`config.mk`:
```
export PLATFORM = asap7
export DESIGN_NAME = fifo_reader
export DESIGN_NICKNAME = d
export VERILOG_FILES = /design/src/rtl/fifo_pkg.sv /design/src/rtl/fifo_reader_skid.sv /design/src/rtl/fifo_reader.sv
export SDC_FILE = /design/constraint.sdc
export NUM_CORES = 1
export LEC_CHECK = 0
export ABC_AREA = 1
export ABC_CLOCK_PERIOD_IN_PS = 382
export BUFFER_PORTS_ARGS = -buffer_cell BUFx3_ASAP7_75t_R
export CAP_MARGIN = 5
export CORE_ASPECT_RATIO = 0.9
export CORE_UTILIZATION = 35
export CORNER = TC
export CTS_CLUSTER_SIZE = 40
export DETAILED_ROUTE_END_ITERATION = 12
export PLACE_DENSITY = 0.61
export SYNTH_ARGS = -nofsm -noshare
export SYNTH_HDL_FRONTEND = slang
export SYNTH_HIERARCHICAL = 1
export SYNTH_MINIMUM_KEEP_SIZE = 0
export SYNTH_SLANG_ARGS = --single-unit
export TNS_END_PERCENT = 1
```
`constraint.sdc`:
```
# times in ps, capacitances in fF
create_clock -name rd_clk -period 382 [get_ports rd_clk]
set_input_delay 76.4 -clock rd_clk [delete_from_list [all_inputs] [get_ports rd_clk]]
set_output_delay 76.4 -clock rd_clk [all_outputs]
set_load 2 [all_outputs]
```
`src/rtl/fifo_pkg.sv`:
```
// fifo_pkg: shared FIFO and FIFO-reader parameters
package fifo_pkg;
  localparam int DEF_DATA_WIDTH = 8;
  localparam int DEF_CNT_WIDTH  = 16;
  localparam int FIFO_DEPTH     = 16;
  localparam int SKID_DEPTH     = 2;
endpackage

```
`src/rtl/fifo_reader_skid.sv`:
```
// fifo_reader_skid: 2-entry in-order output buffer
// ports: rd_clk/rst_n clock and async active-low reset; push/push_data append at tail;
//        pop removes head; occ entry count 0..2; head oldest word (0 after reset)
module fifo_reader_skid import fifo_pkg::*; #(
  parameter int DATA_WIDTH = DEF_DATA_WIDTH
) (
  input  logic                  rd_clk,
  input  logic                  rst_n,
  input  logic                  push,
  input  logic [DATA_WIDTH-1:0] push_data,
  input  logic                  pop,
  output logic [1:0]            occ,
  output logic [DATA_WIDTH-1:0] head
);
  logic [DATA_WIDTH-1:0] tail, head_nxt, tail_nxt;
  logic [1:0] occ_rem, occ_nxt;
  // occ_rem is what survives the pop; a push lands right behind it
  always_comb begin
    occ_rem  = occ - {1'b0, pop};
    head_nxt = (push && occ_rem == 2'd0) ? push_data : (pop ? tail : head);
    tail_nxt = (push && occ_rem == 2'd1) ? push_data : tail;
    occ_nxt  = occ_rem + {1'b0, push};
  end
  always_ff @(posedge rd_clk or negedge rst_n) begin
    if (!rst_n) begin
      occ  <= '0;
      head <= '0;
      tail <= '0;
    end else begin
      occ  <= occ_nxt;
      head <= head_nxt;
      tail <= tail_nxt;
    end
  end
endmodule

```
`src/rtl/fifo_reader.sv`:
```
// fifo_reader: pops a FIFO into a valid/ready stream through a 2-entry buffer
// ports: rd_clk/rst_n clock and async active-low reset; fifo_empty/fifo_rd_en/fifo_rd_data
//        FIFO read side (data one cycle after pop); m_valid/m_ready/m_data output stream;
//        rd_count words delivered since reset (wraps)
module fifo_reader import fifo_pkg::*; #(
  parameter int DATA_WIDTH = DEF_DATA_WIDTH,
  parameter int CNT_WIDTH  = DEF_CNT_WIDTH
) (
  input  logic                  rd_clk,
  input  logic                  rst_n,
  input  logic                  fifo_empty,
  output logic                  fifo_rd_en,
  input  logic [DATA_WIDTH-1:0] fifo_rd_data,
  output logic                  m_valid,
  input  logic                  m_ready,
  output logic [DATA_WIDTH-1:0] m_data,
  output logic [CNT_WIDTH-1:0]  rd_count
);
  logic [1:0] occ;
  logic [2:0] demand;
  logic inflight, armed, transfer;
  // armed holds pops off until the first edge after reset release
  always_comb begin
    m_valid    = occ != 2'd0;
    transfer   = m_valid && m_ready;
    demand     = {1'b0, occ} + {2'b0, inflight} - {2'b0, transfer};
    fifo_rd_en = armed && !fifo_empty && demand <= 3'd1;
  end
  always_ff @(posedge rd_clk or negedge rst_n) begin
    if (!rst_n) begin
      armed    <= 1'b0;
      inflight <= 1'b0;
      rd_count <= '0;
    end else begin
      armed    <= 1'b1;
      inflight <= fifo_rd_en;
      rd_count <= rd_count + CNT_WIDTH'(transfer);
    end
  end
  fifo_reader_skid #(.DATA_WIDTH(DATA_WIDTH)) u_skid (
    .rd_clk    (rd_clk),
    .rst_n     (rst_n),
    .push      (inflight),
    .push_data (fifo_rd_data),
    .pop       (transfer),
    .occ       (occ),
    .head      (m_data)
  );
endmodule

```
`asap7_excerpts/config.mk`:
```
# From asap7/config.mk (excerpt)
# A value set with ?= is a default, which the design's own settings replace.
export DONT_USE_CELLS          = *x1p*_ASAP7* *xp*_ASAP7*
export DONT_USE_CELLS          += SDF* ICG*
export MIN_ROUTING_LAYER       ?= M2
export MIN_CLK_ROUTING_LAYER   ?= M4
export MAX_ROUTING_LAYER       ?= M7
```
`asap7_excerpts/tech.lef`:
```
# From asap7/lef/asap7_tech_1x_201209.lef (excerpt)
LAYER M2
  TYPE ROUTING ;
  DIRECTION HORIZONTAL ;
  WIDTH 0.018 ;
  PITCH 0.045 0.036 ;
END M2
LAYER M3
  TYPE ROUTING ;
  DIRECTION VERTICAL ;
  PITCH 0.036 ;
  WIDTH 0.018 ;
END M3
LAYER M4
  TYPE ROUTING ;
  DIRECTION HORIZONTAL ;
  PITCH 0.048 ;
  WIDTH 0.024 ;
END M4
LAYER M5
  TYPE ROUTING ;
  DIRECTION VERTICAL ;
  PITCH 0.048 ;
  WIDTH 0.024 ;
END M5
LAYER M6
  TYPE ROUTING ;
  DIRECTION HORIZONTAL ;
  PITCH 0.064 ;
  WIDTH 0.032 ;
END M6
LAYER M7
  TYPE ROUTING ;
  DIRECTION VERTICAL ;
  PITCH 0.064 ;
  WIDTH 0.032 ;
  TYPE ROUTING ;
  DIRECTION VERTICAL ;
END M7
# From asap7/lef/asap7sc7p5t_28_R_1x_220121a.lef (excerpt)
SITE asap7sc7p5t
  CLASS CORE ;
  SIZE 0.054 BY 0.270 ;
END asap7sc7p5t
```
`asap7_excerpts/setRC.tcl`:
```
# From asap7/setRC.tcl (excerpt)
# Resistance in kohm and capacitance in fF, per um of wire. Final timing uses extracted values instead.
set_layer_rc -layer M2 -resistance 4.62311E-02 -capacitance 1.84542E-01
set_layer_rc -layer M3 -resistance 3.63251E-02 -capacitance 1.53955E-01
set_layer_rc -layer M4 -resistance 2.03083E-02 -capacitance 1.89434E-01
set_layer_rc -layer M5 -resistance 1.93005E-02 -capacitance 1.71593E-01
set_layer_rc -layer M6 -resistance 1.18619E-02 -capacitance 1.76146E-01
set_layer_rc -layer M7 -resistance 1.25311E-02 -capacitance 1.47030E-01
set_wire_rc -signal -resistance 3.23151E-02 -capacitance 1.73323E-01
set_wire_rc -clock -resistance 5.13971E-02 -capacitance 1.44549E-01
```
`asap7_excerpts/cells.lib`:
```
/* Parts of the Liberty data used for synthesis and timing (excerpt, values as in the source). It
   holds, for a selection of cell families, the type with the most instances after synthesis (run
   1). Some cells of the worst setup path after layout (run 1) are included. Delay tables are given
   for some arcs of that path. Of an arc's conditions, only those that set its delay on the path are
   kept. Further tables are examples, with their first few index points only. All files have the
   units and conditions of the first. Other cells, attributes and tables are omitted. */
/* asap7/lib/NLDM/asap7sc7p5t_INVBUF_RVT_TT_nldm_220122.lib.gz */
library (asap7sc7p5t_INVBUF_RVT_TT_nldm_211120) {
  delay_model : table_lookup;
  capacitive_load_unit (1,ff);
  leakage_power_unit : "1pW";
  time_unit : "1ps";
  voltage_unit : "1V";
  nom_temperature : 25;
  nom_voltage : 0.7;
  operating_conditions (PVT_0P7V_25C) {
    process : 1;
    temperature : 25;
    voltage : 0.7;
  }
  power_lut_template (power_template_7x7_x1) {
    variable_1 : input_transition_time;
    variable_2 : total_output_net_capacitance;
  }
  cell (INVx1_ASAP7_75t_R) {
    area : 0.04374;
    leakage_power () {
      value : 51.1588;
    }
    pin (Y) {
      direction : output;
      function : "!A";
      internal_power () {
        related_pin : "A";
        rise_power (power_template_7x7_x1) {
          index_1 ("5, 10");
          index_2 ("0.72, 1.44, 2.88");
          values ( \
            "0.121576, 0.124757, 0.126906", \
            "0.116237, 0.119238, 0.120157" \
          );
        }
      }
    }
    pin (A) {
      direction : input;
      capacitance : 0.619928;
    }
  }
}
/* asap7/lib/NLDM/asap7sc7p5t_OA_RVT_TT_nldm_211120.lib.gz */
library (asap7sc7p5t_OA_RVT_TT_nldm_211120) {
  lu_table_template (delay_template_7x7_x1) {
    variable_1 : input_net_transition;
    variable_2 : total_output_net_capacitance;
  }
  cell (OA211x2_ASAP7_75t_R) {
    area : 0.11664;
    pin (Y) {
      direction : output;
      function : "(A1 * B * C) + (A2 * B * C)";
      timing () {
        related_pin : "B";
        timing_sense : positive_unate;
        timing_type : combinational;
        when : "(A1 * A2 * C)";
        cell_fall (delay_template_7x7_x1) {
          index_1 ("5, 10, 20, 40, 80, 160, 320");
          index_2 ("1.44, 2.88, 5.76, 11.52, 23.04, 46.08, 92.16");
          values ( \
            "35.09, 39.0991, 45.5272, 56.2338, 75.6081, 113.393, 188.486", \
            "36.8354, 40.8781, 47.2683, 57.9714, 77.4708, 115.231, 190.341", \
            "40.1358, 44.159, 50.5925, 61.3056, 80.8182, 118.601, 193.693", \
            "47.7278, 51.6978, 58.1822, 68.9126, 88.4301, 126.244, 201.343", \
            "61.6576, 65.7377, 72.195, 82.9658, 102.491, 140.269, 215.308", \
            "82.877, 87.5061, 94.5731, 105.796, 125.486, 163.275, 238.28", \
            "113.474, 118.779, 126.622, 138.773, 158.961, 196.839, 271.905" \
          );
        }
      }
    }
    pin (A1) {
      direction : input;
      capacitance : 0.488092;
    }
    pin (A2) {
      direction : input;
      capacitance : 0.516908;
    }
    pin (B) {
      direction : input;
      capacitance : 0.393812;
    }
    pin (C) {
      direction : input;
      capacitance : 0.404454;
    }
  }
}
/* asap7/lib/NLDM/asap7sc7p5t_SEQ_RVT_TT_nldm_220123.lib */
library (asap7sc7p5t_SEQ_RVT_TT_nldm_220123) {
  lu_table_template (delay_template_7x7) {
    variable_1 : input_net_transition;
    variable_2 : total_output_net_capacitance;
  }
  power_lut_template (passive_power_template_7x1) {
    variable_1 : input_transition_time;
  }
  cell (DFFASRHQNx1_ASAP7_75t_R) {
    area : 0.37908;
    leakage_power () {
      value : 288.555;
    }
    pin (QN) {
      direction : output;
      function : "IQN";
      timing () {
        related_pin : "CLK";
        timing_sense : non_unate;
        timing_type : rising_edge;
        cell_fall (delay_template_7x7) {
          index_1 ("5, 10, 20, 40, 80, 160, 320");
          index_2 ("0.72, 1.44, 2.88, 5.76, 11.52, 23.04, 46.08");
          values ( \
            "52.3163, 58.133, 67.2161, 80.6453, 102.26, 141.037, 216.121", \
            "54.0278, 59.8579, 68.9454, 82.3745, 103.994, 142.767, 217.848", \
            "57.3852, 63.2169, 72.3062, 85.7377, 107.359, 146.133, 221.215", \
            "63.0432, 68.8819, 77.9739, 91.4094, 113.046, 151.79, 226.828", \
            "71.2421, 77.1001, 86.1947, 99.6339, 121.274, 160.028, 235.072", \
            "82.509, 88.3227, 97.4044, 110.844, 132.466, 171.227, 246.26", \
            "97.6352, 103.419, 112.47, 125.896, 147.549, 186.348, 261.403" \
          );
        }
      }
    }
    pin (CLK) {
      direction : input;
      capacitance : 0.462899;
      internal_power () {
        when : "(!D * !RESETN * !SETN * !QN)";
        rise_power (passive_power_template_7x1) {
          index_1 ("5, 10, 20");
          values ( \
            "0.267014, 0.264108, 0.259228" \
          );
        }
      }
    }
    pin (D) {
      direction : input;
      capacitance : 0.561679;
    }
    pin (RESETN) {
      direction : input;
      capacitance : 0.73979;
    }
    pin (SETN) {
      direction : input;
      capacitance : 1.07945;
    }
    ff (IQN,IQNN) {
      clear : "!SETN";
      clocked_on : "CLK";
      next_state : "!D";
      preset : "!RESETN";
    }
  }
}
/* asap7/lib/NLDM/asap7sc7p5t_SIMPLE_RVT_TT_nldm_211120.lib.gz */
library (asap7sc7p5t_SIMPLE_RVT_TT_nldm_211120) {
  cell (NAND2x1_ASAP7_75t_R) {
    area : 0.08748;
    leakage_power () {
      value : 91.2355;
    }
    pin (Y) {
      direction : output;
      function : "(!A) + (!B)";
    }
    pin (A) {
      direction : input;
      capacitance : 0.990183;
    }
    pin (B) {
      direction : input;
      capacitance : 0.990331;
    }
  }
  cell (NOR2x1_ASAP7_75t_R) {
    area : 0.08748;
    leakage_power () {
      value : 82.0628;
    }
    pin (Y) {
      direction : output;
      function : "(!A * !B)";
    }
    pin (A) {
      direction : input;
      capacitance : 1.00136;
    }
    pin (B) {
      direction : input;
      capacitance : 1.01718;
    }
  }
}
```
# ---- Use of the excerpt's cells after synthesis (run 1)
# cell_type count total_area_um2
set synth_cell_usage {}
lappend synth_cell_usage {INVx1 55 2.406}
lappend synth_cell_usage {DFFASRHQNx1 36 13.647}
lappend synth_cell_usage {NAND2x1 23 2.012}
lappend synth_cell_usage {NOR2x1 21 1.837}
lappend synth_cell_usage {OA211x2 1 0.117}
lappend synth_cell_usage {{types not in the excerpt (19)} 97 12.860}
lappend synth_cell_usage {{all cells} 233 32.878}

# ---- Slew, load and delay along the final worst setup path (run 1)
# With extracted wires. A load is pins plus wire; the timer also models wire resistance, so a delay can differ from the table's value at that load.
dict set report layout_launch {
  kind {register to output}
  launch_clk_at_ps 53.2
}
# cell_type pins edge_in_out wire_delay_in_ps in_slew_ps fanout output_load_fF cell_delay_ps
set layout_path_arcs {}
lappend layout_path_arcs {DFFASRHQNx1 CLK->QN rise->fall 0.0 36.9 3 2.23 72.9}
lappend layout_path_arcs {INVx1 A->Y fall->rise 0.1 34.1 3 2.77 25.5}
lappend layout_path_arcs {INVx1 A->Y rise->fall 0.2 32.0 3 2.40 20.0}
lappend layout_path_arcs {AO21x1 B->Y fall->fall 0.1 23.8 1 0.53 24.6}
lappend layout_path_arcs {OA211x2 B->Y fall->fall 0.1 9.0 2 1.50 36.6}
lappend layout_path_arcs {BUFx3 A->Y fall->fall 0.2 15.6 1 2.25 21.6}
dict set report layout_capture {
  t_arrival_ps 255.3
  required_time_ps 305.6
  path_slack_ps 50.3
}

==> run summary, run 1 <==
The type of the worst setup path is register to output pin. The cell depth of the worst flop-to-flop path was 7; the maximum operating frequency was 3010 MHz. The worst path uses 86.8% of the clock period. After synthesis, the mean cell area works out to 0.141 sq um. For the worst setup path, the data required time is 306 ps.

The most numerous cell on the critical path was INVx1. The logs give 548 uW for the post-layout total power and 72.5 ps for the pre-CTS setup slack. Across all register-to-register paths, the minimum setup slack is 71 ps. VDD sags by at most 0.00301 V. The first global-routing pass estimated 927 um of wire. Largest area contributor in the synthesized netlist: DFFASRHQNx1. The post-synth design cell area is 32.9 sq um. The run finished with clean final reports. For the pin with the worst max-slew slack, the measured transition is 127 ps. The endpoint of the worst-slack reg-to-reg timing path was u_skid/head[7]$_DFFE_PN0P_.

For this run, asynchronously set or reset flops after synthesis account for 100%. The quantity of I/O buffers inserted on ports is 37. The run gives 90.5 sq um as the core footprint. Counting distinct cell types in the post-synthesis netlist gives 24. The DRC violation total after the first TritonRoute iteration is 36. The final setup skew came out at 4.91 ps. STA classifies the critical path startpoint as a register.

Weighted congestion reported at the end of routability-driven placement: 0.522. Setup violations remaining at the end of the flow were counted as 0. Hold is met by 31.0 ps. Setup repair after global routing left no endpoint under its margin. The logs give 2 for the maximum level of the CTS H-tree and 30 um for the routed length on M4. At the worst endpoint, the arrival time is 255 ps. Measured along the y axis, the die boundary spans 11.2 um. Entering global routing, the biggest net connects 37 pins. The share of cells above drive strength 1 is 24.5%, and the area of the die is 137 sq um. The net count of the finished layout is 321, and the chip width is 12.2 um. The CTS clock-pin slew for the worst setup and hold paths was 37 ps. The most repeated cell in the gate-level netlist after synthesis is INVx1.

The critical path goes through INVx1 -> INVx1 -> AO21x1 -> OA211x2 -> BUFx3. After synthesis, the cell types taking the most area are DFFASRHQNx1 (42%), INVx1 (7.3%), XOR2x2 (6.8%). After detailed routing, the average wire length per cell comes to 1.45 um. 0 antenna diodes ended up in the layout. Via density per instance: 5.56.

The synthesis warning total was 33; the M2 wire length was 230 um. The number of synthesized register bits works out to 36. Dominant synthesized flop cell: DFFASRHQNx1.

Relative to the synthesized area, the layout overhead comes to 19.8%. For the number of buffers created by CTS, the log shows 5. The tightest min-delay check is of the input port to asynchronous set/reset pin type. In this run the tightest slew margin relative to its limit is 60.2%.

After layout, the minimum clock period comes to 332 ps. The pre-antenna-repair detailed-routing pass consisted of 3 iterations. After routing, the total negative slack on setup checks comes to 0 ps. The analysis attributes to cell leakage a power of 0.0261 uW. For this run, the slowest stage of the critical path takes 73 ps.

The reported max-cap violation count is 0, and the wire length on M3 is 255 um. In this run the core area contains 33 standard-cell rows. The initial utilization of the core area, before any placement, comes to 36.3%. Once detailed placement completed, the half-perimeter wirelength came to 410 um. The number of standard cells in the final layout excluding fillers came out at 376. The logs give 2090 for the via count and 41.5% for the sequential area share after synthesis.

The via count of the first global-routing pass is 2010, and the global-route total usage across every layer is 5.26%. TritonCTS built the clock tree. By count the netlist is led by INVx1 (55), DFFASRHQNx1 (36), NAND2x1 (23).

At the later pin of the worst-skew pair, clock insertion delay measures 53 ps. In this run the deepest clock path goes through 2 buffers. In this run the power density over the cells is 13900 mW/mm^2.

For the wire length reported by the detailed router, the log shows 547 um. The capturing element type of the critical path is an output pin. The worst-path maximum fanout works out to 3. Gates resized during post-CTS repair numbered 0.

Of the post-synthesis cell area, the dominant cell type holds 41.5%. On the critical path, the stage with the largest delay is an instance of DFFASRHQNx1. The tools report the cell at the root of the clock tree as BUFx2. The post-route antenna net violation count was 0; the number of instances in the synthesized netlist was 233. The number of hold violations in the final report is 0, and the instance count after placement with tap cells included is 368. Top cell family by delay on the critical path: flip-flops. The logs give 36 for the CTS sink count and 38 for the number of I/O pins. Global routing finished with a remaining overflow of 0. For the number of post-CTS setup repair buffers, the log shows 0. The tools report the worst setup slack after layout as 50.3 ps.

In this run the critical register-to-register path is launched from u_skid/occ[1]$_DFF_PN0_. For the detailed-route DRC error count, the log shows 0. The count of final max-slew check failures is 0, and the quantity of hold-fixing buffers added after cts is 0. Together, buffers and inverters on the worst path number 3.
layout by cell type, fill, tap and decap left out, drive strengths merged, types with 6 or more instances in the layout:
| master | netlist | final |
|---|---|---|
| INV | 56 | 59 |
| BUF | 5 | 44 |
| TIEHI | 2 | 37 |
| DFFASRHQN | 36 | 36 |
| NAND2 | 27 | 27 |
| NOR2 | 23 | 23 |
| OAI21 | 17 | 17 |
| XOR2 | 15 | 15 |
| NAND3 | 11 | 11 |
| AND3 | 9 | 9 |
| AOI21 | 8 | 8 |
| AOI22 | 8 | 8 |
| AND2 | 6 | 6 |
| NOR3 | 6 | 6 |
per-stage QoR:
step                      util (%)  instance area, sq um
after detailed placement      42.9                  38.8
final                         43.6                  39.4
after global routing          43.6                  39.4
after floorplan                  -                  34.4
after global placement        42.9                  38.8
after CTS                     43.6                  39.4
worst register-to-register path: cells and delay by family (launching register included):
| kind | cells | stage delay, ps |
|---|---|---|
| buf+inv | 3 | 103 |
| compound gates | 3 | 96 |
| flops | 1 | 71 |
| simple gates | 1 | 24 |
registers in the layout, summed over array words and instances, names as in the netlist:
register / cells
armed: 1
rd_count: 16
u_skid/occ: 2
inflight: 1
u_skid/tail: 8
u_skid/head: 8
routing by layer:
layer	part of all wire (%)	track usage (%)	vias up
M1	-	-	818
M2	42	12.1	1170
M3	47	9.82	73
M4	5.5	1.60	29
M5	5.5	2.27	0
M6	0	0	0
M7	0	0	-
worst max-delay path by stage:
stage          cells past startpoint                          to                    start
3_3_place_gp                       7  u_skid/head[5]$_DFFE_PN0P_  u_skid/occ[1]$_DFF_PN0_
6_report                           5                  fifo_rd_en  u_skid/occ[1]$_DFF_PN0_
3_5_place_dp                       7  u_skid/head[5]$_DFFE_PN0P_  u_skid/occ[1]$_DFF_PN0_
2_1_floorplan                      9  u_skid/tail[2]$_DFFE_PN0P_  u_skid/occ[0]$_DFF_PN0_
5_1_grt                            5                  fifo_rd_en  u_skid/occ[1]$_DFF_PN0_
4_1_cts                            5                  fifo_rd_en  u_skid/occ[1]$_DFF_PN0_
logic make-up after synthesis:
| group | Yosys count | share of synthesized area, % |
|---|---|---|
| and+or+nand+nor | 82 | 26.7 |
| other | 2 | 0.266 |
| DFF | 36 | 41.5 |
| AOI/OAI and AO/OA | 36 | 13.3 |
| buffers and inverters | 61 | 10.3 |
| xor gates and xnor gates | 16 | 7.89 |
area by class of cell:
cell class / instances / area, sq um
Sequential cell: 36 / 13.6
Multi-Input combinational cell: 134 / 15.7
Clock buffer: 5 / 0.365
Tap cell: 66 / 1.92
Clock inverter: 3 / 0.219
Fill cell: 524 / 51.1
Timing Repair Buffer: 39 / 3.41
Tie cell: 37 / 1.62
Inverter: 56 / 2.46
report_power, final:
| group | switching [uW] | internal [uW] | total (uW) |
|---|---|---|---|
| clock | 40.5 | 16.7 | 57.1 |
| combinational | 187 | 122 | 309 |
| sequential | 26.8 | 155 | 182 |
| total | 254 | 294 | 548 |
No activity file was read; power rests on OpenSTA's default activity.
==> run 2, diff against run 1 <==
--- a/config.mk
+++ b/config.mk
@@ -15,6 +15,7 @@
 export CTS_CLUSTER_SIZE = 40
 export DETAILED_ROUTE_END_ITERATION = 12
 export PLACE_DENSITY = 0.61
+export RECOVER_POWER = 100
 export SYNTH_ARGS = -nofsm -noshare
 export SYNTH_HDL_FRONTEND = slang
 export SYNTH_HIERARCHICAL = 1
==> run summary, run 2 (synthesized netlist as in run 1, its figures left out) <==
Setup repair after global routing left no endpoint under its margin. Area of the die: 137 sq um (unchanged). The tools report the core footprint as 90.5 sq um (unchanged).

The CTS clock-pin slew for the worst setup and hold paths came out at 37 ps (about the same). On the critical path, the stage with the largest delay is an instance of DFFASRHQNx1. The reported max-cap violation count was 0 (unchanged); the clock network latency to the later pin of the worst-skew pair was 53 ps (about the same). The via density per instance works out to 5.55 (-0.24%).

The post-route standard cell area excluding fillers is 38.9 sq um (-1.3%). The effective utilization at floorplan is 36.3% (unchanged), and the weighted congestion reported at the end of routability-driven placement is 0.522 (unchanged). The average wire length per cell after detail routing works out to 1.45 um (-0.18%).

STA classifies the critical path startpoint as a register. The remaining max-slew budget at the tightest pin was 47.7% (-12 points). The register with the most flip-flops in the final layout is rd_count. For the final setup violation count, the log shows 0 (unchanged).

Ratio of total power to cell area: 13800 mW/mm^2 (-1.1%). Leaving out fill and tap cells, the most frequent cell in the layout is INVx1. The cell leakage power is 0.0246 uW (-5.6%), and the number of standard cells in the final layout excluding fillers is 376 (unchanged). Top cell family by delay on the critical path: flip-flops. The number of flip-flops under the largest register name came out at 16 (unchanged). The run gives 0 (unchanged) as the post-route antenna net violation count. The number of I/O pins was 38 (unchanged). The net count of the finished layout came out at 321 (unchanged). TritonCTS built the clock tree.

For the via count of the first global-routing pass, the log shows 2010 (unchanged). The number of rows in the core area was 33 (unchanged); the chip width was 12.2 um (unchanged). The maximum level of the CTS H-tree was 2 (unchanged). The run gives 3000 MHz (-0.59%) as the maximum operating frequency. The cell that appears most often on the critical path is INVx1. The cell at the root of the clock tree is BUFx2. The share of cells above drive strength 1 came out at 23.9% (-0.65 points). The logs give 0 ps (unchanged) for the post-route setup TNS and 2 (unchanged) for the worst-case clock buffer depth.

For the worst setup slack after layout, the log shows 48.3 ps (-1.98 ps). The pre-CTS setup slack is 72.5 ps (unchanged), and the global-route total usage across every layer is 5.26% (unchanged). The signal arrival time at the worst endpoint was 257 ps (+2 ps); the wire length reported by the detailed router was 546 um (-0.18%). The tools report the capturing element type of the critical path as an output pin. In this run the worst hold path is classified as input port to register.

The tools report the peak supply drop as 0.00299 V (-0.66%). The quantity of hold-fixing buffers added after cts is 0 (unchanged). The run gives 3 (unchanged) as the number of iterations in the first detailed-routing pass. For the count of filler cells inserted in the layout, the log shows 533 (+1.7%). The DRC violation total after the first TritonRoute iteration came out at 29 (-19%).

Compared with the post-synthesis result, the final layout area differs by 18.2%. The area after detailed placement is 38.8 sq um (unchanged). Traced cell by cell, the critical path runs through INVx1 -> INVx1 -> AO21x1 -> OA211x2 -> BUFx2. In the layout the commonest cells are INVx1 (55), TIEHIx1 (37), DFFASRHQNx1 (36).

The detailed-route DRC error count is 0 (unchanged). The portion of the clock cycle consumed by the worst path in the final layout is 87.4% (+0.52 points), and the first-pass GRT wire length is 927 um (unchanged). The logs give 0 (unchanged) for the number of antenna repair diodes and 4.89 ps (-0.0225 ps) for the final setup skew. The post-cts resize count was 0 (unchanged).

The type of the worst setup path is register to output pin. The run gives 37 (unchanged) as the largest net degree at the start of global routing. Number of hold violations in the final report: 0 (unchanged). The final-layout worst hold slack is 41.9 ps (+10.8 ps), and the peak per-stage delay on the critical path is 73 ps (about the same).

The combined buffer and inverter count along the critical path is 3 (unchanged). The number of post-CTS setup repair buffers came out at 0 (unchanged). The final critical delay including setup and external delays was 334 ps (+1.98 ps); the remaining global-route overflow was 0 (unchanged).

The quantity of I/O buffers inserted on ports was 37 (unchanged). The instance count after placement with tap cells included is 368 (unchanged), and the CTS sink count is 36 (unchanged). The flow ran to the end, and the final reports show no timing, DRC or antenna violations. The setup slack of the most critical reg-to-reg path was 67 ps (-4 ps). Data required time of the worst path: 306 ps (about the same).

The largest registers in the layout are rd_count x16, u_skid/head x8, u_skid/tail x8. The count of final max-slew check failures came out at 0 (unchanged). The placed wire-length estimate was 410 um (unchanged); the actual slew at the worst max-slew pin was 167 ps (+40.0 ps).

The number of buffers created by CTS was 5 (unchanged); the worst-path maximum fanout was 3 (unchanged). The via count is 2085 (-0.24%). The die height was 11.2 um (unchanged).
[run 2: cell types whose count changed in the layout (fill, tap and decap cells not counted)]
cell / delta
NOR2x2: -1
BUFx2: +28
NAND2x2: -1
NOR2x1: +1
BUFx3: -28
NAND2x1: +1
[run 2: path summary, 6_finish.rpt]
check | cells past startpoint | end | startpoint
worst max-delay path | 5 | fifo_rd_en | u_skid/occ[1]$_DFF_PN0_
worst min-delay path | 3 | u_skid/tail[0]$_DFFE_PN0P_ | fifo_rd_data[0]
worst max register to register | 7 | u_skid/head[7]$_DFFE_PN0P_ | u_skid/occ[1]$_DFF_PN0_
worst min register to register | 3 | u_skid/tail[5]$_DFFE_PN0P_ | u_skid/tail[5]$_DFFE_PN0P_
max in group asynchronous | 1 | u_skid/head[7]$_DFFE_PN0P_ | rst_n
min in group asynchronous | 1 | rd_count[2]$_DFF_PN0_ | rst_n
[run 2: cell type report]
type	instances	area, sq um	area share [%]
Sequential cell	36	13.6	35.1
Tie cell	37	1.62	4.16
Multi-Input combinational cell	134	15.6	40.2
Tap cell	66	1.92	4.95
Clock buffer	5	0.365	0.938
Inverter	56	2.46	6.34
Clock inverter	3	0.219	0.563
Timing Repair Buffer	39	3.00	7.73
[run 2: report_power, final]
part	total (uW)	leakage (uW)	switching (uW)	internal, uW
Combinational	297	0.0180	185	112
Clock	57.1	0.000571	40.4	16.7
Sequential	181	0.00606	26.1	155
Total	535	0.0246	252	284
[run 2: through the flow]
stage               utilization, %  power (uW)
global route                  43.0         560
CTS                           43.6         555
detailed placement            42.9         498
finish                        43.0         535
floorplan                        -         447
global placement              42.9         496
[run 2: worst register-to-register path, stage by stage, from the launching register on]
cell         delay [ps]
DFFASRHQNx1          71
INVx1                22
OAI21x1              23
INVx1                33
BUFx2                51
AOI21x1              61
NAND2x1              24
OAI21x1              11
[run 2: metal layers]
layer | wire length [um] | vias up | track usage [%]
M4 | 32 | 28 | 1.60
M6 | 0 | 0 | 0
M7 | 0 | - | 0
M3 | 256 | 76 | 9.82
M2 | 229 | 1163 | 12.1
M1 | - | 818 | -
M5 | 28 | 0 | 2.27
